This run uses the IHP SG13G2 PDK with a modified .lib file. The gates' delay, capacitance and power values were changed, so the results differ from those of the original IHP SG13G2. The other PDK files (.lef, .gds, wire RC) are unchanged.

===== src/rtl/aes_round_ctrl.sv =====
// Round sequencer for the pipelined AES encrypt datapath (AES-128/192/256).
// It runs a start/busy/done handshake and produces the round index, the key-expansion enable and the first/last-round flags.
module aes_round_ctrl #(
    parameter int RC_W   = 4,
    parameter int NR_128 = 10,
    parameter int NR_192 = 12,
    parameter int NR_256 = 14
) (
    input  logic            clk,
    input  logic            rst,
    input  logic            start,
    input  logic [1:0]      key_mode,
    input  logic            stall,
    input  logic            abort,
    output logic            key_gene_en,
    output logic [RC_W-1:0] round_count,
    output logic            round_valid,
    output logic            first_round,
    output logic            last_round,
    output logic            busy,
    output logic            done,
    output logic            err
);

    // state | meaning
    // IDLE  | waiting for start
    // LOAD  | round 0, initial AddRoundKey
    // RUN   | rounds 1..nr_q, one per non-stalled cycle
    // DONE  | one-cycle completion; a valid start restarts directly
    typedef enum logic [1:0] {IDLE, LOAD, RUN, DONE} state_e;

    localparam logic [RC_W-1:0] NR128_C = RC_W'(NR_128);
    localparam logic [RC_W-1:0] NR192_C = RC_W'(NR_192);
    localparam logic [RC_W-1:0] NR256_C = RC_W'(NR_256);
    localparam logic [RC_W-1:0] ONE_C   = RC_W'(1);

    state_e          state_q;
    logic [RC_W-1:0] nr_q;
    logic [RC_W-1:0] nr_d;
    logic            mode_ok_d;

    always_comb begin
        nr_d      = NR128_C;
        mode_ok_d = 1'b1;
        case (key_mode)
            2'b00:   nr_d = NR128_C;
            2'b01:   nr_d = NR192_C;
            2'b10:   nr_d = NR256_C;
            default: mode_ok_d = 1'b0;
        endcase
    end

    always_ff @(posedge clk) begin
        if (!rst) begin
            state_q     <= IDLE;
            nr_q        <= '0;
            key_gene_en <= 1'b0;
            round_count <= '0;
            round_valid <= 1'b0;
            first_round <= 1'b0;
            last_round  <= 1'b0;
            busy        <= 1'b0;
            done        <= 1'b0;
            err         <= 1'b0;
        end else begin
            done <= 1'b0;
            err  <= 1'b0;
            if (abort) begin
                state_q     <= IDLE;
                key_gene_en <= 1'b0;
                round_count <= '0;
                round_valid <= 1'b0;
                first_round <= 1'b0;
                last_round  <= 1'b0;
                busy        <= 1'b0;
            end else if (stall && (state_q == LOAD || state_q == RUN)) begin
                // hold index and flags; only the per-cycle strobes drop
                round_valid <= 1'b0;
                key_gene_en <= 1'b0;
            end else begin
                case (state_q)
                    IDLE, DONE: begin
                        state_q     <= IDLE;
                        key_gene_en <= 1'b0;
                        round_count <= '0;
                        round_valid <= 1'b0;
                        first_round <= 1'b0;
                        last_round  <= 1'b0;
                        busy        <= 1'b0;
                        if (start) begin
                            if (mode_ok_d) begin
                                state_q     <= LOAD;
                                nr_q        <= nr_d;
                                key_gene_en <= 1'b1;
                                round_valid <= 1'b1;
                                first_round <= 1'b1;
                                busy        <= 1'b1;
                            end else begin
                                err <= 1'b1;
                            end
                        end
                    end
                    LOAD: begin
                        state_q     <= RUN;
                        round_count <= ONE_C;
                        key_gene_en <= 1'b1;
                        round_valid <= 1'b1;
                        first_round <= 1'b0;
                        last_round  <= (nr_q == ONE_C);
                        busy        <= 1'b1;
                    end
                    RUN: begin
                        if (round_count == nr_q) begin
                            state_q     <= DONE;
                            key_gene_en <= 1'b0;
                            round_count <= '0;
                            round_valid <= 1'b0;
                            first_round <= 1'b0;
                            last_round  <= 1'b0;
                            busy        <= 1'b0;
                            done        <= 1'b1;
                        end else begin
                            round_count <= round_count + ONE_C;
                            key_gene_en <= 1'b1;
                            round_valid <= 1'b1;
                            last_round  <= ((round_count + ONE_C) == nr_q);
                            busy        <= 1'b1;
                        end
                    end
                    default: state_q <= IDLE;
                endcase
            end
        end
    end

endmodule


===== config.mk =====
export PLATFORM = ihp-sg13g2
export DESIGN_NAME = aes_round_ctrl
export DESIGN_NICKNAME = d
export VERILOG_FILES = /design/src/rtl/aes_round_ctrl.sv
export SDC_FILE = /design/constraint.sdc
export NUM_CORES = 1
export LEC_CHECK = 0
export BUFFER_PORTS_ARGS = -buffer_cell sg13g2_buf_1
export CAP_MARGIN = 5
export CORE_AREA = 18 18 81 84
export DETAILED_ROUTE_END_ITERATION = 8
export DIE_AREA = 0 0 99 102
export GPL_TIMING_DRIVEN = 0
export LIB_FILES = /design/modified/sg13g2_stdcell_typ_1p20V_25C.lib
export PLACE_DENSITY = 0.71
export SLEW_MARGIN = 0
export SYNTH_ARGS = -nofsm -noshare
export SYNTH_HDL_FRONTEND = slang
export SYNTH_SLANG_ARGS = --single-unit

===== constraint.sdc =====
create_clock -name clk -period 2.4 [get_ports clk]
set_input_delay 0.36 -clock clk [delete_from_list [all_inputs] [get_ports clk]]
set_output_delay 0.36 -clock clk [all_outputs]
set_load 0.05 [all_outputs]

===== ihp-sg13g2_excerpts/config.mk =====
# Excerpt of ihp-sg13g2/config.mk
# The design's config.mk overrides what is set with ?=.
export DONT_USE_CELLS += \
sg13g2_lgcp_1 \
sg13g2_sighold \
sg13g2_slgcp_1 \
sg13g2_dfrbp_2
export IO_PLACER_V ?= Metal2
export IO_PLACER_H ?= Metal3
export CORE_MARGIN ?= 17.5
export PLACE_DENSITY ?= 0.65
export MIN_ROUTING_LAYER    ?= Metal2
export MAX_ROUTING_LAYER    ?= Metal5

===== ihp-sg13g2_excerpts/tech.lef =====
# Excerpt of ihp-sg13g2/lef/sg13g2_tech.lef
LAYER Metal1
  TYPE ROUTING ;
  DIRECTION HORIZONTAL ;
  PITCH 0.42 ;
  WIDTH 0.16 ;
END Metal1
LAYER Metal2
  TYPE ROUTING ;
  DIRECTION VERTICAL ;
  PITCH 0.48 ;
  WIDTH 0.20 ;
END Metal2
LAYER Metal3
  TYPE ROUTING ;
  DIRECTION HORIZONTAL ;
  PITCH 0.42 ;
  WIDTH 0.20 ;
END Metal3
LAYER Metal4
  TYPE ROUTING ;
  DIRECTION VERTICAL ;
  PITCH 0.48 ;
  WIDTH 0.20 ;
END Metal4
LAYER Metal5
  TYPE ROUTING ;
  DIRECTION HORIZONTAL ;
  PITCH 0.42 ;
  WIDTH 0.20 ;
END Metal5
# Excerpt of ihp-sg13g2/lef/sg13g2_stdcell.lef
SITE CoreSite
  CLASS CORE ;
  SIZE 0.48 BY 3.78 ;
END CoreSite

===== ihp-sg13g2_excerpts/setRC.tcl =====
# Excerpt of ihp-sg13g2/setRC.tcl
# kohm/um and pF/um, for estimates until the routed wires are extracted.
set_layer_rc -layer Metal2 -resistance 2.53519E-03 -capacitance 1.69121E-04
set_layer_rc -layer Metal3 -resistance 1.54329E-03 -capacitance 1.82832E-04
set_layer_rc -layer Metal4 -resistance 6.31424E-04 -capacitance 1.66454E-04
set_layer_rc -layer Metal5 -resistance 6.84051E-04 -capacitance 8.57431E-05
set_wire_rc -signal -resistance 2.07259E-03 -capacitance 1.73072E-04
set_wire_rc -clock -resistance 2.48603E-03 -capacitance 1.44812E-04

===== ihp-sg13g2_excerpts/modified/cells.lib =====
/* modified .lib (not the original values) */
/* An excerpt, not the whole library; the values are the modified ones that the flow read. Cells:
   for some kinds of gate, the type with the most total area after synthesis of the first run. It
   also covers part of the worst setup path after layout of the first run. Delay tables are given
   for some arcs of that path, cut to the rows and columns near its slews and loads. Further tables
   are examples, with their first few index points only. Other cells, attributes and tables are
   omitted. */
/* /design/modified/sg13g2_stdcell_typ_1p20V_25C.lib (modified) */
library (sg13g2_stdcell_typ_1p20V_25C) {
  delay_model : table_lookup;
  capacitive_load_unit (1,pf);
  leakage_power_unit : "1pW";
  time_unit : "1ns";
  voltage_unit : "1V";
  nom_voltage : 1.2;
  power_lut_template (POWER_7x7ds1) {
    variable_1 : input_transition_time;
    variable_2 : total_output_net_capacitance;
  }
  lu_table_template (TIMING_DELAY_7x7ds1) {
    variable_1 : input_net_transition;
    variable_2 : total_output_net_capacitance;
  }
  power_lut_template (passive_POWER_7x1ds1) {
    variable_1 : input_transition_time;
  }
  cell (sg13g2_a21oi_1) {
    area : 9.072;
    cell_leakage_power : 215.217;
    pin (Y) {
      direction : "output";
      function : "!((A1*A2)+B1)";
      max_capacitance : 0.3;
      timing () {
        related_pin : "A1";
        timing_sense : negative_unate;
        timing_type : combinational;
        cell_rise (TIMING_DELAY_7x7ds1) {
          index_1 ("0.0186, 0.0966");
          index_2 ("0.001, 0.0234, 0.039");
          values ( \
            "0.0530085, 0.201934, 0.303672", \
            "0.082092, 0.238613, 0.340829" \
          );
        }
      }
    }
    pin (A1) {
      direction : "input";
      capacitance : 0.0029235;
    }
    pin (A2) {
      direction : "input";
      capacitance : 0.00295801;
    }
    pin (B1) {
      direction : "input";
      capacitance : 0.00279194;
    }
  }
  cell (sg13g2_and2_1) {
    area : 9.072;
    cell_leakage_power : 290.357;
    pin (X) {
      direction : "output";
      function : "(A*B)";
      max_capacitance : 0.3;
      timing () {
        related_pin : "A";
        timing_sense : positive_unate;
        timing_type : combinational;
        cell_rise (TIMING_DELAY_7x7ds1) {
          index_1 ("0.0186, 0.0966");
          index_2 ("0.001, 0.0234");
          values ( \
            "0.0596677, 0.121574", \
            "0.0886385, 0.151421" \
          );
        }
      }
    }
    pin (A) {
      direction : "input";
      capacitance : 0.00226288;
    }
    pin (B) {
      direction : "input";
      capacitance : 0.00225715;
    }
  }
  cell (sg13g2_buf_1) {
    area : 7.2576;
    pin (X) {
      direction : "output";
      function : "A";
      max_capacitance : 0.3;
      timing () {
        related_pin : "A";
        timing_sense : positive_unate;
        timing_type : combinational;
        cell_rise (TIMING_DELAY_7x7ds1) {
          index_1 ("0.0966, 0.174, 0.3294, 0.6408");
          index_2 ("0.039, 0.0648, 0.108");
          values ( \
            "0.258453, 0.354685, 0.515932", \
            "0.28722, 0.383614, 0.544646", \
            "0.329889, 0.425848, 0.586691", \
            "0.391437, 0.487274, 0.647519" \
          );
        }
      }
    }
    pin (A) {
      direction : "input";
      capacitance : 0.00183335;
    }
  }
  cell (sg13g2_buf_8) {
    area : 23.5872;
    cell_leakage_power : 1558.55;
    pin (X) {
      direction : "output";
      function : "A";
      max_capacitance : 2.4;
    }
    pin (A) {
      direction : "input";
      capacitance : 0.00693828;
    }
  }
  cell (sg13g2_dfrbpq_1) {
    area : 48.9888;
    cell_leakage_power : 1317.13;
    pin (Q) {
      direction : "output";
      function : "IQ";
      max_capacitance : 0.3;
      timing () {
        related_pin : "CLK";
        timing_sense : non_unate;
        timing_type : rising_edge;
        cell_rise (TIMING_DELAY_7x7ds1) {
          index_1 ("0.0186, 0.0966, 0.174");
          index_2 ("0.001, 0.0234, 0.039");
          values ( \
            "0.214147, 0.303532, 0.362875", \
            "0.26562, 0.355792, 0.415294", \
            "0.300786, 0.390793, 0.450279" \
          );
        }
      }
    }
    pin (CLK) {
      direction : "input";
      capacitance : 0.00210496;
      internal_power () {
        rise_power (passive_POWER_7x1ds1) {
          index_1 ("0.0186, 0.0966, 0.174");
          values ( \
            "0.00938978, 0.00906142, 0.00908386" \
          );
        }
      }
    }
    pin (D) {
      direction : "input";
      capacitance : 0.00107891;
    }
    pin (RESET_B) {
      direction : "input";
      capacitance : 0.00386586;
    }
    ff (IQ,IQN) {
      clear : "RESET_B'";
      clocked_on : "CLK";
      next_state : "D";
    }
  }
  cell (sg13g2_inv_1) {
    area : 5.4432;
    cell_leakage_power : 173.889;
    pin (Y) {
      direction : "output";
      function : "!(A)";
      max_capacitance : 0.3;
      timing () {
        related_pin : "A";
        timing_sense : negative_unate;
        timing_type : combinational;
        cell_rise (TIMING_DELAY_7x7ds1) {
          index_1 ("0.0186, 0.0966");
          index_2 ("0.001, 0.0234, 0.039");
          values ( \
            "0.0217986, 0.0899907, 0.135825", \
            "0.0422234, 0.135022, 0.182683" \
          );
        }
      }
    }
    pin (A) {
      direction : "input";
      capacitance : 0.00275275;
    }
  }
  cell (sg13g2_nand2b_1) {
    area : 9.072;
    cell_leakage_power : 331.834;
    pin (Y) {
      direction : "output";
      function : "!(!A_N*B)";
      max_capacitance : 0.3;
      timing () {
        related_pin : "A_N";
        timing_sense : positive_unate;
        timing_type : combinational;
        cell_rise (TIMING_DELAY_7x7ds1) {
          index_1 ("0.0186, 0.0966");
          index_2 ("0.001, 0.0234, 0.039");
          values ( \
            "0.04636, 0.104631, 0.143365", \
            "0.0760426, 0.134822, 0.173722" \
          );
        }
      }
    }
    pin (A_N) {
      direction : "input";
      capacitance : 0.0015471;
    }
    pin (B) {
      direction : "input";
      capacitance : 0.00208751;
    }
  }
  cell (sg13g2_nor3_1) {
    area : 9.072;
    cell_leakage_power : 172.102;
    pin (Y) {
      direction : "output";
      function : "!(A+B+C)";
      max_capacitance : 0.3;
      timing () {
        related_pin : "A";
        timing_sense : negative_unate;
        timing_type : combinational;
        cell_rise (TIMING_DELAY_7x7ds1) {
          index_1 ("0.0186, 0.0966");
          index_2 ("0.001, 0.0234");
          values ( \
            "0.0706253, 0.253554", \
            "0.0941528, 0.278745" \
          );
        }
      }
      internal_power () {
        related_pin : "C";
        rise_power (POWER_7x7ds1) {
          index_1 ("0.0186, 0.0966, 0.174");
          index_2 ("0.001, 0.0234, 0.039");
          values ( \
            "0.00213656, 0.00237158, 0.00236695", \
            "0.00203946, 0.00221727, 0.00222812", \
            "0.00212417, 0.00217716, 0.00218843" \
          );
        }
      }
    }
    pin (A) {
      direction : "input";
      capacitance : 0.00243889;
    }
    pin (B) {
      direction : "input";
      capacitance : 0.00244803;
    }
    pin (C) {
      direction : "input";
      capacitance : 0.002348;
    }
  }
  cell (sg13g2_o21ai_1) {
    area : 9.072;
    cell_leakage_power : 162.099;
    pin (Y) {
      direction : "output";
      function : "!((A1+A2)*B1)";
      max_capacitance : 0.3;
      timing () {
        related_pin : "A1";
        timing_sense : negative_unate;
        timing_type : combinational;
        cell_rise (TIMING_DELAY_7x7ds1) {
          index_1 ("0.0186, 0.0966, 0.174");
          index_2 ("0.001, 0.0234");
          values ( \
            "0.0955833, 0.319787", \
            "0.136348, 0.366126", \
            "0.162854, 0.405784" \
          );
        }
      }
      internal_power () {
        related_pin : "B1";
        rise_power (POWER_7x7ds1) {
          index_1 ("0.0186, 0.0966, 0.174");
          index_2 ("0.001, 0.0234, 0.039");
          values ( \
            "0.00179519, 0.00233957, 0.00233149", \
            "0.00163261, 0.00208938, 0.00213069", \
            "0.00178979, 0.00193604, 0.00208058" \
          );
        }
      }
    }
    pin (A1) {
      direction : "input";
      capacitance : 0.00306811;
    }
    pin (A2) {
      direction : "input";
      capacitance : 0.00303995;
    }
    pin (B1) {
      direction : "input";
      capacitance : 0.00292076;
    }
  }
  cell (sg13g2_or4_1) {
    area : 14.5152;
    cell_leakage_power : 203.539;
    pin (X) {
      direction : "output";
      function : "(A+B+C+D)";
      max_capacitance : 0.3;
      timing () {
        related_pin : "A";
        timing_sense : positive_unate;
        timing_type : combinational;
        cell_rise (TIMING_DELAY_7x7ds1) {
          index_1 ("0.0186, 0.0966, 0.174");
          index_2 ("0.001, 0.0234");
          values ( \
            "0.068901, 0.139935", \
            "0.112843, 0.18372", \
            "0.143207, 0.215344" \
          );
        }
      }
    }
    pin (A) {
      direction : "input";
      capacitance : 0.0020444;
    }
    pin (B) {
      direction : "input";
      capacitance : 0.00197275;
    }
    pin (C) {
      direction : "input";
      capacitance : 0.00194687;
    }
    pin (D) {
      direction : "input";
      capacitance : 0.00188201;
    }
  }
  cell (sg13g2_tiehi) {
    area : 7.2576;
    cell_leakage_power : 92.3251;
    pin (L_HI) {
      direction : "output";
      function : "1";
    }
  }
  cell (sg13g2_xnor2_1) {
    area : 14.5152;
    cell_leakage_power : 410.958;
    pin (Y) {
      direction : "output";
      function : "!(A^B)";
      max_capacitance : 0.3;
      timing () {
        related_pin : "A";
        timing_sense : non_unate;
        timing_type : combinational;
        cell_rise (TIMING_DELAY_7x7ds1) {
          index_1 ("0.0186, 0.0966");
          index_2 ("0.001, 0.0234, 0.039");
          values ( \
            "0.0467806, 0.160317, 0.237658", \
            "0.0704665, 0.187981, 0.265636" \
          );
        }
      }
    }
    pin (A) {
      direction : "input";
      capacitance : 0.00387904;
    }
    pin (B) {
      direction : "input";
      capacitance : 0.00351093;
    }
  }
}

The following results are with the modified .lib, not the original.
==> The excerpt's cells in the synthesized netlist of the first run <==
{ "synth_cell_usage": {"columns": ["cell_type", "n", "area_um2"], "rows": [
  ["dfrbpq_1", 15, 734.8],
  ["o21ai_1", 10, 90.7],
  ["nor3_1", 9, 81.6],
  ["xnor2_1", 4, 58.1],
  ["a21oi_1", 6, 54.4],
  ["nand2b_1", 6, 54.4],
  ["inv_1", 7, 38.1],
  ["and2_1", 3, 27.2],
  ["buf_8", 1, 23.6],
  ["or4_1", 1, 14.5],
  ["buf_1", 1, 7.3],
  ["tiehi", 1, 7.3],
  ["types not in the excerpt (14)", 36, 391.9],
  ["total", 100, 1583.9]
]} }

==> Worst setup path after layout of the first run, arc by arc <==
Extracted parasitics: loads include the wires, and delays are computed at the effective capacitance, not at the whole load.
{ "layout_launch": {"path_kind": "reg2out", "launch_clock_arrival_ns": 0.2340} }
{ "layout_path_arcs": {"columns": ["cell_type", "arc", "edge_in_out", "input_wire_delay_ns", "in_slew_ns", "fanout", "output_load_pF", "cell_delay_ns"], "rows": [
  ["dfrbpq_1", "CLK to Q", "rise to rise", 0.0000, 0.0522, 8, 0.0321, 0.3587],
  ["buf_1", "A to X", "rise to rise", 0.0001, 0.1858, 1, 0.0530, 0.3421]
]} }
{ "layout_path_end": {"arrival_ns": 0.9356, "t_required_ns": 2.0400, "path_slack_ns": 1.1044} }

The following results are with the modified .lib, not the original.
==> flow_metrics.py, run 1 <==
metrics = {
    "outcome": {
        "outcome": "finished, final reports clean",
    },
    "drt": {
        "antenna_left": 0,
        "via_per_inst": 5.58,
        "route.metal3.wl_mm": 1.14,
        "vias": 775,
        "drc_errors": 0,
        "metal4_wirelength_microns": 60,
        "metal2Wirelength_mm": 1.46,
        "drt-total-wl_mm": 2.66,
        "drt-initial-drc-count": 84,
        "firstDrtPassIters": 4,
        "wire_per_inst_microns": 19.1,
    },
    "floorplan": {
        "initial_core_util_pct": 39.5,
        "die_h_microns": 102,
        "num_io_pins": 18,
        "core-area_sq_um": 4010,
        "die_x_microns": 99,
        "num_rows": 17,
        "die_area_sq_um": 10100,
        "tap-cell-count": 0,
    },
    "worst_setup_path": {
        "cp_num_buf_inv": 1,
        "critical-path-max-stage-delay_ns": 0.36,
        "crit_type": "flip-flop to primary output",
        "cp_max_fo": 8,
        "setup.worst_path.start": "round_count[0]",
        "cp-end-kind": "primary output",
        "slowest_stage": "dfrbpq_1",
        "cp_cell_sequence": "buf_1",
        "critPathTopFamily": "flip-flops",
        "cp.arrival_ns": 0.94,
        "regToRegStartpoint": "state_q[1]",
        "critPathRequiredTime_ns": 2.04,
        "worstSetupStartpointType": "flip-flop",
    },
    "sta": {
        "drv_slew": 0,
        "drv_fanout": 0,
        "max_freq_mhz": 772,
        "rsz0062_at_grt": "no",
        "min_period_over_period_pct": 54.0,
        "finalSetupViolCount": 0,
        "fin_hold_ws_ns": 0.330,
        "finalHoldViolCount": 0,
        "finalSetupTns_ns": 0,
        "tightestPinTransition_ns": 0.297,
        "finClkSkew_ns": 0.00853,
        "fin_ws_ns": 1.10,
        "min_period_ns": 1.30,
        "slew_headroom_pct": 88.1,
    },
    "yosys": {
        "synth_top_area_share_pct": 46.4,
        "syn_area_sq_um": 1580,
        "synth_mux_area_share_pct": 0,
        "synth-seq-cells": 15,
        "synth_comb_area_leader": "simple AND/OR/NAND/NOR gates",
        "yosys.area_share.simple_pct": 25.5,
        "avgSynthCellArea_sq_um": 15.8,
        "ys_top_cells_by_count": "dfrbpq_1 (15), o21ai_1 (10), nor3_1 (9)",
        "synth_compound_area_share_pct": 14.4,
        "synth-xor-area-share_pct": 7.33,
        "ys_types": 26,
        "ys.flop_type": "dfrbpq_1",
        "synth_top_area_cell": "dfrbpq_1",
        "ys_seq_area_share_pct": 46.4,
        "netlist_instances": 100,
        "yosys.cell_count.top_type": "dfrbpq_1",
        "synthTopCellsByArea": "dfrbpq_1 (46%), o21ai_1 (5.7%), nor3_1 (5.2%)",
        "synth_warnings": 1,
    },
    "finish": {
        "post-route-cell-area_sq_um": 1880,
        "multi_input_area_sq_um": 749,
        "finalNonFillerCells": 139,
        "seq_area_sq_um": 735,
        "nets": 147,
        "n_antenna_cell": 0,
        "layout-drive-gt1-share_pct": 8.63,
        "area.growth.synth_to_final_pct": 18.6,
        "fillCellCount": 256,
    },
    "global_route": {
        "grt_pass1_vias": 748,
        "grt_max_degree": 9,
        "overflow": 0,
        "antenna_found_initial": 0,
        "grt_pass1_wl_mm": 4.31,
        "grtUsageTotal_pct": 3.93,
    },
    "clocking": {
        "postCtsHoldBufs": 0,
        "clk_latency_ns": 0.24,
        "cts-buffers-inserted": 5,
        "htreeDepth": 2,
        "postCtsSetupBuffers": 0,
        "cts-root-buf": "buf_2",
        "path_clk_slew_ns": 0.05,
        "clockBufferDepth": 2,
        "numClockSinks": 15,
        "cts_tree": "built",
        "cts_resized": 0,
    },
    "power_and_ir_drop": {
        "p_leak_nw": 231,
        "worst_ir_drop_vdd_mv": 0.672,
        "powerDensity_nw_per_um2": 227,
    },
    "placed_design": {
        "placed_area_sq_um": 1820,
        "gp_congestion": 0.489,
        "place_ws_ns": 1.09,
        "place.detailed.hpwl_mm": 2.19,
        "dpl.cell_count": 133,
        "io_buffers": 16,
    },
    "min_path": {
        "min_from": "stall",
        "min_path_type": "primary input to flip-flop",
    },
    "flow_run": {
        "cap_violations": 0,
    },
}
## routing by layer
metal	vias up	GRT usage, %	part of all wire [%]
Metal1	424	-	-
Metal2	335	10.2	55
Metal3	16	5.98	43
Metal4	0	0	2.3
Metal5	-	0	0
## where the power goes
part           switching (mW)  internal (mW)
logic                  0.0278         0.0131
clock network          0.0464         0.0432
registers             0.00356          0.293
total                  0.0778          0.349
## path summary, 6_finish.rpt
kind                                        to  slack [ns]  cells past startpoint
worst max-delay path            round_count[0]        1.10                      1
worst min-delay path            round_count[0]        0.33                      2
worst max register to register      last_round        1.17                      6
worst min register to register     first_round        0.40                      2
## final cells by class
type	count	share of cell area [%]
timing repair buffer	19	7.34
inverter	7	2.03
buffer	4	2.90
tie	15	5.80
multi-input combinational	73	39.9
clock buffer	6	2.90
sequential	15	39.1
## state kept, by name (all words and copies together) (netlist names)
name and flops:
round_count 4, nr_q 3, state_q 2, busy 1, done 1, err 1
first_round 1, last_round 1, round_valid 1
## cells by family (layout without fill, tap and decap cells)
kind of cell	count (synthesis)	in the layout
buffers and inverters	11	36
flip-flops	15	15
other	1	15
XOR/XNOR	8	8
AND/OR/NAND/NOR	43	43
AO/OA/AOI/OAI	22	22
## metrics by stage
step           total power, mW  utilization [%]
6_report                 0.427             46.8
5_1_grt                  0.445             46.8
4_1_cts                  0.429             46.8
3_5_place_dp             0.341             45.5
3_3_place_gp             0.339             44.9
2_1_floorplan            0.329                -
## layout by cell type, fill, tap and decap left out, types with 4 or more instances in the layout
cell,n
buf_1,20
dfrbpq_1,15
tiehi,15
o21ai_1,10
nor3_1,9
inv_1,7
buf_2,7
nand2b_1,6
nor2_1,6
a21oi_1,6
xor2_1,4
xnor2_1,4
nand2_1,4
nand3_1,4
(Power assumes the default switching activity.)
==> inputs of run 2 (changes only) <==
==> constraint.sdc (replaced) <==
create_clock -name clk -period 1.2 [get_ports clk]
set_input_delay 0.18 -clock clk [delete_from_list [all_inputs] [get_ports clk]]
set_output_delay 0.18 -clock clk [all_outputs]
set_load 0.05 [all_outputs]
The following results are with the modified .lib, not the original.
==> run 2 against run 1 <==
- critical path type unchanged
- clock skew increased by 0.0033 ns
- combinational power increased by 110%
- global-route usage increased by 0.38 points
- sequential cell count unchanged
- final cell count increased by 2.2%
- utilization increased by 1.6 points
- first-iteration DRC count decreased by 36%
- largest power group unchanged
==> flow_metrics.py, run 2 (same netlist as run 1, synthesis figures left out) <==
metrics = {
    "floorplan": {
        "die_area_sq_um": 10100,
        "num_rows": 17,
        "tap-cell-count": 0,
        "die_x_microns": 99,
        "initial_core_util_pct": 39.5,
        "num_io_pins": 18,
        "core-area_sq_um": 4010,
        "die_h_microns": 102,
    },
    "drt": {
        "drt-initial-drc-count": 54,
        "via_per_inst": 5.35,
        "drt-total-wl_mm": 2.70,
        "antenna_left": 0,
        "metal4_wirelength_microns": 79,
        "firstDrtPassIters": 4,
        "drc_errors": 0,
        "route.metal3.wl_mm": 1.13,
        "vias": 760,
        "metal2Wirelength_mm": 1.49,
        "wire_per_inst_microns": 19.0,
    },
    "power_and_ir_drop": {
        "power_mw": 0.886,
        "p_switching_mw": 0.167,
        "powerDensity_nw_per_um2": 456,
        "pwr-share-seq_pct": 66.9,
        "internal-power_mw": 0.718,
        "clockPowerShare_pct": 23.2,
        "p_comb_share_pct": 9.9,
        "worst_ir_drop_vdd_mv": 2.01,
        "p_leak_nw": 234,
        "p_sw_share_pct": 18.9,
    },
    "finish": {
        "regMostFlops": "round_count",
        "final_cell_mix": "buf_1 (20), tiehi (15), dfrbpq_1 (11)",
        "fillCellCount": 234,
        "final_core_util_pct": 48.4,
        "finalNonFillerCells": 142,
        "layout-drive-gt1-share_pct": 14.8,
        "reg.largest.list": "round_count: 4 flops, nr_q: 3 flops, state_q: 2 flops",
        "nets": 148,
        "n_antenna_cell": 0,
        "final_common_cell": "buf_1",
        "area.growth.synth_to_final_pct": 22.6,
        "largest_register_ffs": 4,
    },
    "worst_setup_path": {
        "cp.arrival_ns": 0.94,
        "cp_num_buf_inv": 1,
        "slowest_stage": "dfrbpq_1",
        "critPathRequiredTime_ns": 1.02,
        "critical-path-max-stage-delay_ns": 0.37,
        "critPathTopFamily": "flip-flops",
        "worstSetupStartpointType": "flip-flop",
        "cp_cell_sequence": "buf_1",
        "cp_max_fo": 8,
        "crit_type": "flip-flop to primary output",
        "cp-end-kind": "primary output",
    },
    "sta": {
        "drv_slew": 0,
        "finClkSkew_ns": 0.0118,
        "rsz0062_at_grt": "no",
        "finalHoldViolCount": 0,
        "min_period_over_period_pct": 93.6,
        "tightestPinTransition_ns": 0.297,
        "slew_headroom_pct": 88.1,
        "max_freq_mhz": 890,
        "drv_fanout": 0,
        "min_period_ns": 1.12,
        "finalSetupViolCount": 0,
    },
    "global_route": {
        "grt_pass1_vias": 772,
        "grt_max_degree": 9,
        "grt_pass1_wl_mm": 4.63,
        "antenna_found_initial": 0,
        "overflow": 0,
        "grtUsageTotal_pct": 4.31,
    },
    "clocking": {
        "htreeDepth": 2,
        "cts-root-buf": "buf_2",
        "numClockSinks": 15,
        "clk_latency_ns": 0.25,
        "clockBufferDepth": 2,
        "postCtsHoldBufs": 0,
        "cts_tree": "built",
        "path_clk_slew_ns": 0.06,
        "cts-buffers-inserted": 5,
    },
    "flow_run": {
        "cap_violations": 0,
    },
    "placed_design": {
        "place.detailed.hpwl_mm": 2.20,
        "gp_congestion": 0.490,
        "dpl.cell_count": 133,
        "io_buffers": 16,
    },
    "min_path": {
        "min_path_type": "primary input to flip-flop",
    },
    "outcome": {
        "outcome": "finished, final reports clean",
    },
}
run 2: final cells by class:
cell class	instances	area, sq um	area share, %
Tie cell	15	109	5.61
Multi-Input combinational cell	73	764	39.3
Clock buffer	8	68.9	3.55
Timing Repair Buffer	20	165	8.50
Inverter	7	38.1	1.96
Buffer	4	54.4	2.80
Sequential cell	15	742	38.2
run 2: metrics by stage:
step                cell area, sq um  setup slack [ns]  setup TNS, ns  hold WS [ns]
finish                          1940            0.0763              0         0.151
floorplan                       1690            0.0351              0         0.291
detailed placement              1830           -0.0146        -0.0146         0.369
global route                    1940           0.00225              0         0.126
CTS                             1900            0.0185              0         0.135
global placement                1810             0.103              0         0.357
run 2: final timing paths:
path         slack, ns  depth (start not counted)            from             end
max reg2reg       0.08                          6      state_q[1]      last_round
max               0.08                          1  round_count[0]  round_count[0]
min reg2reg       0.39                          2         nr_q[3]         nr_q[3]
min               0.15                          3             rst      state_q[0]
run 2: timing repair:
action	in CTS	in global routing
gates cloned	0	0
setup endpoints to repair	5	10
resized for setup	1	7
setup buffers	0	1
pin swaps	0	2
run 2: routing by layer:
layer   GRT usage [%]  share of wire [%]  vias up
Metal5              0                  0        -
Metal2           11.2                 55      320
Metal4              0                2.9        0
Metal1              -                  -      428
Metal3           6.47                 42       12
run 2: power by group through the flow:
stage | registers [mW] | clock network, mW | logic, mW
floorplan | 0.609 | 0 | 0.0497
global placement | 0.602 | 0 | 0.0774
detailed placement | 0.602 | 0 | 0.0815
CTS | 0.591 | 0.213 | 0.0820
global route | 0.591 | 0.242 | 0.0994
finish | 0.592 | 0.206 | 0.0877
run 2: worst register-to-register path: stages, from the launching register on:
cell	delay [ns]
dfrbpq_1	0.26
buf_8	0.11
xor2_1	0.10
buf_8	0.14
a21oi_2	0.09
nand4_1	0.09
o21ai_1	0.13
==> inputs of run 3 (changes only) <==
--- a/config.mk
+++ b/config.mk
@@ -7,12 +7,11 @@
 export LEC_CHECK = 0
 export BUFFER_PORTS_ARGS = -buffer_cell sg13g2_buf_1
 export CAP_MARGIN = 5
-export CORE_AREA = 18 18 81 84
+export CORE_UTILIZATION = 28
 export DETAILED_ROUTE_END_ITERATION = 8
-export DIE_AREA = 0 0 99 102
 export GPL_TIMING_DRIVEN = 0
 export LIB_FILES = /design/modified/sg13g2_stdcell_typ_1p20V_25C.lib
-export PLACE_DENSITY = 0.71
+export PLACE_DENSITY = 0.55
 export SLEW_MARGIN = 0
 export SYNTH_ARGS = -nofsm -noshare
 export SYNTH_HDL_FRONTEND = slang
==> constraint.sdc (replaced) <==
create_clock -name clk -period 1.3 [get_ports clk]
set_input_delay 0.195 -clock clk [delete_from_list [all_inputs] [get_ports clk]]
set_output_delay 0.195 -clock clk [all_outputs]
set_load 0.05 [all_outputs]
The following results are with the modified .lib, not the original.
==> run 3 against run 2 <==
- combinational power fell by 11%
- routed wire length rose by 7.8%
- hold slack improved by 0.0087 ns
- design area fell by 1.4%
- via count rose by 0.79%
- global-route usage fell by 0.74 points
- clock power rose by 16%
- clock-buffer cell count fell by 2
- critical endpoint is now last_round
- first-iteration DRC count fell by 11%
- clock skew fell by 0.0041 ns
- critical path depth rose by 5
- die area rose by 20%
==> flow_metrics.py, run 3 (same netlist as run 1, synthesis figures left out) <==
metrics = {
    "finish": {
        "reg.largest.list": "round_count: 4 flops, nr_q: 3 flops, state_q: 2 flops",
        "area.growth.synth_to_final_pct": 20.8,
        "nets": 147,
        "regMostFlops": "round_count",
        "final_cell_mix": "buf_1 (19), dfrbpq_1 (15), tiehi (15)",
        "final_core_util_pct": 35.6,
        "largest_register_ffs": 4,
        "layout-drive-gt1-share_pct": 10.1,
        "fillCellCount": 371,
        "multi_input_area_sq_um": 757,
        "final_common_cell": "buf_1",
        "n_antenna_cell": 0,
        "seq_area_sq_um": 735,
    },
    "placed_design": {
        "place.detailed.hpwl_mm": 2.33,
        "io_buffers": 16,
        "place_ws_ns": 0.0684,
        "gp_congestion": 0.473,
    },
    "min_path": {
        "min_path_type": "primary input to flip-flop",
        "holdPathStages": 3,
    },
    "worst_setup_path": {
        "cp_cell_sequence": "buf_8 > xor2_1 > buf_2 > a21oi_2 > nand4_1 > o21ai_1",
        "cp-end-kind": "flip-flop",
        "slowest_stage": "dfrbpq_1",
        "cp.arrival_ns": 1.24,
        "critical-path-max-stage-delay_ns": 0.25,
        "critPathRequiredTime_ns": 1.37,
        "cp_max_fo": 8,
        "worstSetupStartpointType": "flip-flop",
        "r2r_cells": 6,
        "crit_type": "flip-flop to flip-flop",
    },
    "clocking": {
        "cts_tree": "built",
        "cts-buffers-inserted": 5,
        "path_clk_slew_ns": 0.05,
        "cts-root-buf": "buf_4",
        "numClockSinks": 15,
        "htreeDepth": 2,
        "clk_latency_ns": 0.25,
        "postCtsHoldBufs": 0,
        "clockBufferDepth": 2,
    },
    "floorplan": {
        "die_h_microns": 110,
        "initial_core_util_pct": 29.5,
        "num_io_pins": 18,
        "die_area_sq_um": 12100,
        "die_x_microns": 110,
        "core-area_sq_um": 5380,
        "num_rows": 19,
        "tap-cell-count": 0,
    },
    "sta": {
        "rsz0062_at_grt": "no",
        "finalSetupViolCount": 0,
        "finalSetupTns_ns": 0,
        "finClkSkew_ns": 0.00776,
        "drv_fanout": 0,
        "slew_headroom_pct": 88.1,
        "drv_slew": 0,
        "max_freq_mhz": 856,
        "tightestPinTransition_ns": 0.298,
        "finalHoldViolCount": 0,
        "min_period_ns": 1.17,
        "fin_hold_ws_ns": 0.160,
        "min_period_over_period_pct": 89.9,
        "fin_ws_ns": 0.131,
    },
    "global_route": {
        "overflow": 0,
        "grt_pass1_vias": 770,
        "antenna_found_initial": 0,
        "grt_max_degree": 9,
        "grt_pass1_wl_mm": 4.59,
        "grtUsageTotal_pct": 3.56,
    },
    "power_and_ir_drop": {
        "clockPowerShare_pct": 27.5,
        "internal-power_mw": 0.704,
        "p_leak_nw": 362,
        "worst_ir_drop_vdd_mv": 3.58,
        "powerDensity_nw_per_um2": 452,
        "power_mw": 0.864,
        "p_switching_mw": 0.160,
        "p_comb_share_pct": 9.0,
        "pwr-share-seq_pct": 63.4,
        "p_sw_share_pct": 18.5,
    },
    "drt": {
        "antenna_left": 0,
        "metal2Wirelength_mm": 1.58,
        "drt-total-wl_mm": 2.91,
        "firstDrtPassIters": 4,
        "route.metal3.wl_mm": 1.28,
        "drt-initial-drc-count": 48,
        "drc_errors": 0,
        "metal4_wirelength_microns": 52,
        "vias": 766,
        "via_per_inst": 5.51,
        "wire_per_inst_microns": 20.9,
    },
    "outcome": {
        "outcome": "finished, final reports clean",
    },
    "flow_run": {
        "cap_violations": 0,
    },
}
[run 3: final timing paths]
check,from,end,slack [ns]
worst max-delay path,state_q[1],last_round,0.13
worst min-delay path,rst,state_q[0],0.16
worst max register to register,state_q[1],last_round,0.13
worst min register to register,last_round,last_round,0.38
[run 3: through the flow]
| stage | cells | cell area (sq um) |
|---|---|---|
| floorplan | 114 | 1690 |
| CTS | 139 | 1910 |
| finish | 139 | 1910 |
| detailed placement | 133 | 1820 |
| global placement | 130 | 1800 |
| global route | 139 | 1910 |
[run 3: timing repair]
item | 4_1_cts | 5_1_grt
setup endpoints to repair | 0 | 6
setup buffers | 0 | 0
resized for setup | 0 | 2
[run 3: area by class of cell]
class	count	share of cell area, %
Sequential cell	15	38.4
Timing Repair Buffer	19	7.30
Buffer	4	2.84
Inverter	7	1.99
Multi-Input combinational cell	73	39.5
Tie cell	15	5.69
Clock buffer	6	4.27
[run 3: critical path: cells and delay by family (launching register included)]
family                    cells  cell delay (ns)
buffers and inverters         2             0.29
xor gates and xnor gates      1             0.09
and+or+nand+nor               1             0.11
DFF                           1             0.25
AOI/OAI and AO/OA             2             0.23
[run 3: power groups by stage]
stage	sequential, mW	combinational [mW]	clock, mW
after floorplan	0.562	0.0459	0
after global placement	0.555	0.0726	0
after detailed placement	0.556	0.0763	0
after CTS	0.548	0.0766	0.245
after global routing	0.549	0.0872	0.267
final	0.548	0.0781	0.238
[run 3: per-layer routing]
layer | vias up | track usage (%) | share of wire, %
Metal5 | - | 0 | 0
Metal4 | 0 | 0 | 1.8
Metal3 | 14 | 5.57 | 44
Metal2 | 326 | 9.14 | 54
Metal1 | 426 | - | -
